$ cat src/rtl/instr_fetch_decode.sv
`default_nettype none
// ---------------------------------------------------------------------------
// instr_fetch_decode : PC sequencer, program-memory fetch and decode for
//                      alu_mod; resolves JMP/JZ/JNZ/HALT locally.
// Revision 1.0
// ---------------------------------------------------------------------------
module instr_fetch_decode #(
  parameter  int WIDTH       = 8,
  parameter  int IWIDTH      = 8,
  parameter  int SOURCES     = 4,
  parameter  int ADDR_WIDTH  = 8,
  parameter  int PC_WIDTH    = 6,
  localparam int SW          = $clog2(SOURCES),
  localparam int INSTR_WIDTH = IWIDTH + 2*WIDTH + ADDR_WIDTH + 2*SW + 5
) (
  input  logic                   clk,
  input  logic                   rst,
  input  logic                   stall,
  output logic [PC_WIDTH-1:0]    pm_addr,
  output logic                   pm_re,
  input  logic [INSTR_WIDTH-1:0] pm_data,
  input  logic                   zero_flag,
  output logic [IWIDTH-1:0]      op_code,
  output logic [WIDTH-1:0]       source1,
  output logic [WIDTH-1:0]       source2,
  output logic [SW-1:0]          source1_choice,
  output logic [SW-1:0]          source2_choice,
  output logic [ADDR_WIDTH-1:0]  destination,
  output logic [1:0]             dest_choice,
  output logic                   push,
  output logic                   pop,
  output logic [PC_WIDTH-1:0]    instr_addr,
  output logic                   issue_valid,
  output logic                   halted
);

  localparam int P_POP  = 1;
  localparam int P_PUSH = 2;
  localparam int P_DC   = 3;
  localparam int P_C2   = 5;
  localparam int P_C1   = P_C2 + SW;
  localparam int P_DEST = P_C1 + SW;
  localparam int P_S2   = P_DEST + ADDR_WIDTH;
  localparam int P_S1   = P_S2 + WIDTH;
  localparam int P_OP   = P_S1 + WIDTH;

  localparam logic [IWIDTH-1:0] OP_NOP  = IWIDTH'('h00);
  localparam logic [IWIDTH-1:0] OP_JMP  = IWIDTH'('h20);
  localparam logic [IWIDTH-1:0] OP_JZ   = IWIDTH'('h21);
  localparam logic [IWIDTH-1:0] OP_JNZ  = IWIDTH'('h22);
  localparam logic [IWIDTH-1:0] OP_HALT = IWIDTH'('hFF);

  localparam logic [1:0] DC_NONE = 2'b11;

  typedef enum logic [1:0] {
    S_FETCH = 2'd0,
    S_WAIT  = 2'd1,
    S_ISSUE = 2'd2,
    S_HALT  = 2'd3
  } state_t;

  state_t                state_q, state_d;
  logic [PC_WIDTH-1:0]   pc_q, pc_d;
  logic [PC_WIDTH-1:0]   pm_addr_q, pm_addr_d;
  logic                  pm_re_q, pm_re_d;
  logic [IWIDTH-1:0]     op_code_q, op_code_d;
  logic [WIDTH-1:0]      source1_q, source1_d;
  logic [WIDTH-1:0]      source2_q, source2_d;
  logic [SW-1:0]         source1_choice_q, source1_choice_d;
  logic [SW-1:0]         source2_choice_q, source2_choice_d;
  logic [ADDR_WIDTH-1:0] destination_q, destination_d;
  logic [1:0]            dest_choice_q, dest_choice_d;
  logic                  push_q, push_d;
  logic                  pop_q, pop_d;
  logic [PC_WIDTH-1:0]   instr_addr_q, instr_addr_d;
  logic                  issue_valid_q, issue_valid_d;
  logic                  halted_q, halted_d;

  logic [IWIDTH-1:0]     w_op;
  logic [ADDR_WIDTH-1:0] w_dest;
  logic [PC_WIDTH-1:0]   w_target;
  logic [PC_WIDTH-1:0]   w_pc_inc;
  logic                  w_unused_reserved;

  assign w_op              = pm_data[P_OP +: IWIDTH];
  assign w_dest            = pm_data[P_DEST +: ADDR_WIDTH];
  assign w_target          = w_dest[PC_WIDTH-1:0];
  assign w_pc_inc          = pc_q + PC_WIDTH'(1);
  assign w_unused_reserved = pm_data[0];

  // The issue-output registers double as the instruction register: the
  // memory word is decoded straight into them on the cycle it is valid.
  always_comb begin
    state_d          = state_q;
    pc_d             = pc_q;
    pm_addr_d        = pm_addr_q;
    pm_re_d          = 1'b0;
    op_code_d        = OP_NOP;
    source1_d        = '0;
    source2_d        = '0;
    source1_choice_d = '0;
    source2_choice_d = '0;
    destination_d    = '0;
    dest_choice_d    = DC_NONE;
    push_d           = 1'b0;
    pop_d            = 1'b0;
    instr_addr_d     = instr_addr_q;
    issue_valid_d    = 1'b0;
    halted_d         = halted_q;

    case (state_q)
      S_FETCH: begin
        if (!stall) begin
          pm_addr_d = pc_q;
          pm_re_d   = 1'b1;
          state_d   = S_WAIT;
        end
      end
      S_WAIT: begin
        state_d = S_ISSUE;
      end
      S_ISSUE: begin
        issue_valid_d = 1'b1;
        instr_addr_d  = pc_q;
        state_d       = S_FETCH;
        pc_d          = w_pc_inc;
        case (w_op)
          OP_NOP: ;
          OP_JMP: pc_d = w_target;
          OP_JZ:  if (zero_flag)  pc_d = w_target;
          OP_JNZ: if (!zero_flag) pc_d = w_target;
          OP_HALT: begin
            pc_d    = pc_q;
            state_d = S_HALT;
          end
          default: begin
            op_code_d        = w_op;
            source1_d        = pm_data[P_S1 +: WIDTH];
            source2_d        = pm_data[P_S2 +: WIDTH];
            source1_choice_d = pm_data[P_C1 +: SW];
            source2_choice_d = pm_data[P_C2 +: SW];
            destination_d    = w_dest;
            dest_choice_d    = pm_data[P_DC +: 2];
            push_d           = pm_data[P_PUSH];
            pop_d            = pm_data[P_POP];
          end
        endcase
      end
      S_HALT: begin
        halted_d = 1'b1;
      end
      default: state_d = S_FETCH;
    endcase
  end

  always_ff @(posedge clk or negedge rst) begin
    if (!rst) begin
      state_q          <= S_FETCH;
      pc_q             <= '0;
      pm_addr_q        <= '0;
      pm_re_q          <= 1'b0;
      op_code_q        <= OP_NOP;
      source1_q        <= '0;
      source2_q        <= '0;
      source1_choice_q <= '0;
      source2_choice_q <= '0;
      destination_q    <= '0;
      dest_choice_q    <= DC_NONE;
      push_q           <= 1'b0;
      pop_q            <= 1'b0;
      instr_addr_q     <= '0;
      issue_valid_q    <= 1'b0;
      halted_q         <= 1'b0;
    end else begin
      state_q          <= state_d;
      pc_q             <= pc_d;
      pm_addr_q        <= pm_addr_d;
      pm_re_q          <= pm_re_d;
      op_code_q        <= op_code_d;
      source1_q        <= source1_d;
      source2_q        <= source2_d;
      source1_choice_q <= source1_choice_d;
      source2_choice_q <= source2_choice_d;
      destination_q    <= destination_d;
      dest_choice_q    <= dest_choice_d;
      push_q           <= push_d;
      pop_q            <= pop_d;
      instr_addr_q     <= instr_addr_d;
      issue_valid_q    <= issue_valid_d;
      halted_q         <= halted_d;
    end
  end

  assign pm_addr        = pm_addr_q;
  assign pm_re          = pm_re_q;
  assign op_code        = op_code_q;
  assign source1        = source1_q;
  assign source2        = source2_q;
  assign source1_choice = source1_choice_q;
  assign source2_choice = source2_choice_q;
  assign destination    = destination_q;
  assign dest_choice    = dest_choice_q;
  assign push           = push_q;
  assign pop            = pop_q;
  assign instr_addr     = instr_addr_q;
  assign issue_valid    = issue_valid_q;
  assign halted         = halted_q;

endmodule
`default_nettype wire
$ cat config.mk
export PLATFORM = asap7
export DESIGN_NAME = instr_fetch_decode
export DESIGN_NICKNAME = d
export VERILOG_FILES = /design/src/rtl/instr_fetch_decode.sv
export SDC_FILE = /design/constraint.sdc
export NUM_CORES = 1
export LEC_CHECK = 0
export ABC_AREA = 1
export BUFFER_PORTS_ARGS = -buffer_cell BUFx2_ASAP7_75t_R
export CORE_MARGIN = 0.5
export CORE_UTILIZATION = 48
export CORNER = BC
export CTS_CLUSTER_DIAMETER = 15
export DETAILED_ROUTE_END_ITERATION = 7
export GPL_TIMING_DRIVEN = 0
export PLACE_DENSITY = 0.85
export SYNTH_ARGS = -nofsm -noshare
export SYNTH_HDL_FRONTEND = slang
export SYNTH_SLANG_ARGS = --single-unit
export TNS_END_PERCENT = 30
$ cat constraint.sdc
# times in ps, capacitances in fF
create_clock -name clk -period 209 [get_ports clk]
set_clock_uncertainty 10 [all_clocks]
set_input_delay 20.9 -clock clk [delete_from_list [all_inputs] [get_ports clk]]
set_output_delay 20.9 -clock clk [all_outputs]
set_load 0.5 [all_outputs]
---- Word-level counts from Yosys, hierarchy flattened ----
Index checks and enable logic that the tools add are counted.
Widths: inputs -> output; s select.
word-level totals
  flip-flop bits (word level) ............. 63
  logic and storage cells ................. 61
cells by class
  $add $sub $neg .......................... 1
  equal/unequal tests ..................... 8
  multiplexer cells ....................... 27
  bitwise logic cells ..................... 2
  reduce and logical (&&, ||, !) cells .... 7
operator list
  cell                 number
  $mux 8               8
  $eq 8x6->1 const B   3
  $pmux 6 s4           1
  $mux 2               8
  $mux 6               2
  $eq 8x8->1 const B   1
  $logic_not 8->1      1
  $mux 1               7
  $add 6x1->6 const B  1
  $pmux 2 s3           1
  $reduce_and 2->1     3
  $reduce_or 5->1      1
  $eq 2x2->1 const B   2
  $reduce_bool 3->1    1
  $eq 2x1->1 const B   1
  $logic_not 2->1      1
  $ne 2x2->1 const B   1
  $not 1->1            2

---- Longest topological paths before layout ----
Gate-level depths: netlist of run 1.
  word-level depth ........................ 4
  gate-level depth with buffers ........... 8

---- Worst setup path before layout of run 1 ----
OpenSTA, ideal clock, no wires.
  path type ............................... register to register
  start point ............................. reg state_q[0]
  end point ............................... reg op_code_q[0], in the netlist op_code[0]
  library setup time ...................... 15.2 ps
  arrival time ............................ 177.0 ps
  data required time ...................... 183.8 ps
  slack ................................... 6.7 ps
  stages on the path, launching flop included .. 9
  path buffers ............................ 2
  cells stage by stage .................... DFFASRHQNx1 -> INVx2 -> NOR2x2 -> INVx1 -> AOI21x1 -> NAND2x2 -> BUFx6f -> BUFx12f -> NOR3x2
on the way
  word-level cells in the longest chain between the ends .. 2
ends and longest elaborated chain
  what                    line  source
  start, declared         62    state_t state_q, state_d;
  start signal, assigned  175   state_q <= state_d;
  $eq 2x2->1              111   case (state_q)
  $mux 8                  111
  named net op_code_d[0]  66    logic [IWIDTH-1:0] op_code_q, op_code_d;
  end signal, assigned    179   op_code_q <= op_code_d;
  end, declared           66
The timed path passes the listed nets, and every way through them passes these cells.
A chain may end at the register's enable or synchronous reset.

---- Worst setup path in the final report of run 1 ----
  start point ............................. reg state_q[0]
  end point ............................... reg op_code_q[6], in the netlist op_code[6]
The elaborated chain is that of the path after synthesis.

==> results of run 1 <==
registers in the layout, summed over array words and instances, names as in the netlist:
register	cells
issue_valid	1
halted	1
source1_choice	2
push	1
op_code	8
instr_addr	6
pm_addr	6
pop	1
source2_choice	2
source2	8
pm_re	1
state_q	2
destination	8
source1	8
pc_q	6
dest_choice	2
synthesized netlist by cell type (2+ instances only):
| library cell | number | area, um2 |
|---|---|---|
| NAND3x1 | 2 | 0.321 |
| OAI21x1 | 10 | 1.17 |
| NOR2x1 | 28 | 2.45 |
| NOR3x2 | 9 | 2.62 |
| BUFx3 | 4 | 0.350 |
| BUFx2 | 3 | 0.219 |
| INVx1 | 107 | 4.68 |
| NOR3x1 | 28 | 4.49 |
| XOR2x2 | 2 | 0.321 |
| DFFASRHQNx1 | 63 | 23.9 |
| INVx2 | 2 | 0.117 |
| AND2x2 | 3 | 0.262 |
| AOI21x1 | 5 | 0.583 |
| AO21x1 | 15 | 1.31 |
| NAND2x1 | 19 | 1.66 |
| NOR2x2 | 2 | 0.292 |
| BUFx6f | 2 | 0.292 |
per-layer routing:
layer,wire (um),GRT usage [%],vias up,share of wire [%]
M4,58,1.89,79,6.7
M6,0,0,0,0
M1,-,-,1336,-
M3,475,22.3,183,54
M2,285,20.1,1743,33
M5,52,3.62,0,6.0
M7,0,0,-,0
metrics by stage:
step,hold WS [ps],instances
finish,2.25,645
CTS,0.756,643
detailed placement,23.7,545
global placement,23.2,545
global route,0.476,645
floorplan,-14.9,375
where the power goes:
part           internal [mW]  switching (mW)
logic                  0.400           0.443
clock network          0.154           0.161
registers              0.586          0.0792
critical path: cells and delay by family (launching register included):
kind	cells	cell delay [ps]
buffers and inverters	4	63
DFF	1	45
and+or+nand+nor	3	37
AOI/OAI and AO/OA	1	16
what timing repair did:
item / CTS / global route
hold buffers: 80 / 2
setup endpoints to repair: 12 / 0
hold endpoints to repair: 47 / 3
setup buffers: 2 / 0
worst max path at each step:
stage / to / startpoint / slack [ps]
floorplan: op_code[0]$_DFF_PN0_ / state_q[0]$_DFFE_PN0P_ / 7
global placement: source1[6]$_DFF_PN0_ / state_q[0]$_DFFE_PN0P_ / -7
detailed placement: op_code[0]$_DFF_PN0_ / state_q[0]$_DFFE_PN0P_ / -8
CTS: op_code[2]$_DFF_PN0_ / state_q[0]$_DFFE_PN0P_ / 19
global route: op_code[6]$_DFF_PN0_ / state_q[0]$_DFFE_PN0P_ / 8
finish: op_code[6]$_DFF_PN0_ / state_q[0]$_DFFE_PN0P_ / 15
cell families after synthesis:
group                  share of synthesized area (%)
AO/OA/AOI/OAI                                   7.17
XOR/XNOR                                        1.04
buffers and inverters                           12.8
flip-flops                                      51.7
other                                         0.0948
AND/OR/NAND/NOR                                 27.1
cell type report:
cell class,instances,area share [%]
flip-flops and latches,63,36.3
multi-input cells,130,24.8
repair buffers,182,20.2
inverters,109,7.29
tie cells,63,4.19
well taps,72,3.19
clock buffers,14,2.17
plain buffers,10,1.71
clock inverters,2,0.221
==> results.cfg, run 1 <==
[run_status]
status = complete, no violations

[place]
io_buffers = 98
dpl.hpwl_um = 594
dp_slack_ps = -7.92
placed_cell_area_um2 = 58.1
gp_congestion = 0.535

[setup_path]
crit_arrival_ps = 215
critPathSlowestCell = DFFASRHQNx1
slowest_delay_ps = 45
worstPathRequired_ps = 230
reg2reg_slack_ps = 15
rr_endpoint = op_code[6]$_DFF_PN0_
crit_type = reg -> reg
setup.worst_path.end_class = flip-flop
path_max_fanout = 10
worstPathCellList = INVx2 > NOR2x2 > INVx1 > AOI21x1 > NAND2x2 > BUFx6f > BUFx12f > NOR3x2
r2r.worst_path.cells = 8
startpoint_type = flip-flop
r2r_start = state_q[0]$_DFFE_PN0P_

[hold_path]
worstHoldPathType = in -> async

[timing]
final-setup-viol-count = 0
post-route-period-util_pct = 92.7
rsz0062_at_grt = no
max_clock_freq_mhz = 5160
relSlewSlack_pct = 27.2
worstMarginPinSlew_ps = 233
fin_ws_ps = 15.2
setup-tns-final_ps = 0
hold_viol_final = 0
slew_violations = 0
period_minus_slack_ps = 194

[routing]
vias = 3341
drtIter0Drc = 103
wl_per_cell_um = 1.35
drc = 0
drt-total-wl_um = 872
dr.pass1.iters = 2
via_per_inst = 5.18
ant_nets = 0

[flow_run]
maxCapViolCount = 0

[final_layout]
fin_area_um2 = 65.8
area_growth_pct = 42.6
layout_common_cells = BUFx2 (193), INVx1 (107), DFFASRHQNx1 (63), TIEHIx1 (63)
ff_latch_area_um2 = 23.9
fin_util_pct = 69.7
drive_above_1_share_pct = 40.1
diodes = 0
n_fill_cell = 432
final_common_cell = BUFx2
multi_input_area_um2 = 16.3
fin_nets = 613

[global_routing]
grt.overflow.total = 0
grt_pass1_vias = 3366
grt_max_degree = 64
grt_first_pass_wirelength_mm = 1.44
track_usage_pct = 9.84

[clock_tree]
clk_pin_slew_ps = 24
cts-root-buf = BUFx2
cts.path.max_buffers = 2
numCtsBuffers = 9
clock_latency_ps = 44
cts_sinks = 63
cts.htree.levels = 3
cts_resized = 0
cts_tree = built

[die]
io_pins = 100
initial_utilization_pct = 48.9
dieArea_um2 = 117
die_w_um = 10.8
die_h_um = 10.8
rows = 36
coreArea_um2 = 94.5

[yosys]
syn_avg_cell_area_um2 = 0.147
syn_area_um2 = 46.2
ys.flop_type = DFFASRHQNx1
ys_seq_elements = 63
yosysWarnings = 1
synthArstFlopShare_pct = 100
yosysSeqAreaShare_pct = 51.7
ys_types = 26
syn_inst = 313

[power]
finalPower_mw = 1.82
power_leakage_nw = 28.4
ir_drop_mv = 9.13
power_density_nw_per_um2 = 27700
(Power assumes the default switching activity.)
==> run 2, diff against run 1 <==
==> constraint.sdc (replaced) <==
# times in ps, capacitances in fF
create_clock -name clk -period 209 [get_ports clk]
set_clock_uncertainty 10 [all_clocks]
set_input_delay 41.8 -clock clk [delete_from_list [all_inputs] [get_ports clk]]
set_output_delay 41.8 -clock clk [all_outputs]
set_load 0.5 [all_outputs]
==> results.cfg, run 2 (same netlist as run 1, synthesis figures left out) <==
[setup_path]
crit_type = reg -> reg
startpoint_type = flip-flop
path_max_fanout = 10
setup.worst_path.end_class = flip-flop
worstPathRequired_ps = 229
crit_arrival_ps = 215
worstSetupStartpoint = state_q[0]$_DFFE_PN0P_
r2r_start = state_q[0]$_DFFE_PN0P_

[power]
power_density_nw_per_um2 = 29100
finalPower_mw = 1.79
power_leakage_nw = 25.8
ir_drop_mv = 8.96

[routing]
ant_nets = 0
vias = 3031
drt-total-wl_um = 772
drtIter0Drc = 86
via_per_inst = 5.18
dr.pass1.iters = 3
wl_per_cell_um = 1.32
drc = 0

[final_layout]
area_growth_pct = 33.2
final_common_cell = BUFx2
fin_nets = 553
fin_util_pct = 65.1
n_fill_cell = 490
diodes = 0
drive_above_1_share_pct = 33.1
fin_area_um2 = 61.5
layout_common_cells = BUFx2 (133), INVx1 (107), DFFASRHQNx1 (63), TIEHIx1 (63)

[global_routing]
grt_pass1_vias = 2969
grt_max_degree = 64
grt.overflow.total = 0
grt_first_pass_wirelength_mm = 1.25
track_usage_pct = 8.58

[flow_run]
maxCapViolCount = 0

[timing]
fin_ws_ps = 13.5
worstMarginPinSlew_ps = 210
final-setup-viol-count = 0
rsz0062_at_grt = no
post-route-period-util_pct = 93.6
hold_viol_final = 0
period_minus_slack_ps = 196
relSlewSlack_pct = 34.3
max_clock_freq_mhz = 5110
slew_violations = 0
setup-tns-final_ps = 0

[clock_tree]
numCtsBuffers = 9
clk_pin_slew_ps = 24
cts.htree.levels = 3
cts_sinks = 63
cts-root-buf = BUFx2
cts.path.max_buffers = 2
cts_tree = built
clock_latency_ps = 45

[die]
coreArea_um2 = 94.5
die_h_um = 10.8
die_w_um = 10.8
initial_utilization_pct = 48.9
rows = 36
dieArea_um2 = 117
io_pins = 100

[hold_path]
worstHoldPathType = in -> reg
hold_start = pm_data[17]

[place]
dp_slack_ps = -19.1
io_buffers = 98
gp_congestion = 0.535
placed_cell_area_um2 = 58.1
dpl.hpwl_um = 594

[run_status]
status = complete, no violations
run 2: area by class of cell:
class,count,area [um2],share of cell area (%)
Multi-Input combinational cell,130,16.3,26.5
Tap cell,72,2.10,3.42
Timing Repair Buffer,122,8.92,14.5
Inverter,109,4.80,7.80
Clock buffer,14,1.43,2.32
Sequential cell,63,23.9,38.9
Buffer,10,1.12,1.83
Clock inverter,2,0.146,0.237
Tie cell,63,2.76,4.48
run 2: worst paths after layout:
path                            cells after the start                        to  slack [ps]
worst min register to register                      2        halted$_DFFE_PN0P_          36
min in group asynchronous                           1    pm_addr[0]$_DFFE_PN0P_          25
max in group asynchronous                           1  dest_choice[0]$_DFF_PN1_          91
worst max register to register                      8      op_code[0]$_DFF_PN0_          13
worst max-delay path                                8      op_code[0]$_DFF_PN0_          13
worst min-delay path                                3      source2[0]$_DFF_PN0_           2
run 2: power breakdown:
part / total [mW] / internal [mW] / switching [mW]
Combinational: 0.813 / 0.381 / 0.431
Clock: 0.313 / 0.153 / 0.159
Sequential: 0.664 / 0.586 / 0.0786
Total: 1.79 / 1.12 / 0.669
run 2: per-stage QoR:
step	std cells	hold WS, ps
floorplan	375	6.01
global placement	545	36.1
detailed placement	545	36.5
CTS	575	0.0319
global route	585	0.149
finish	585	1.95
run 2: worst max-delay path: stages (launching register included):
cell	delay, ps
DFFASRHQNx1	45
INVx2	12
NOR2x2	15
INVx1	10
AOI21x1	16
NAND2x2	11
BUFx6f	20
BUFx12f	21
NOR3x2	11
run 2: what timing repair did:
| item | CTS | global route |
|---|---|---|
| endpoints found under the setup margin | 12 | 0 |
| hold buffers | 12 | 10 |
| hold endpoints to repair | 12 | 10 |
| setup buffers | 2 | 0 |
| gates resized for setup | 0 | 0 |
run 2: per-layer routing:
metal,routed length [um],up-vias,global-route usage (%)
M4,53,72,2.21
M1,-,1216,-
M5,50,0,4.10
M7,0,-,0
M3,401,172,18.0
M6,0,0,0
M2,266,1571,17.8
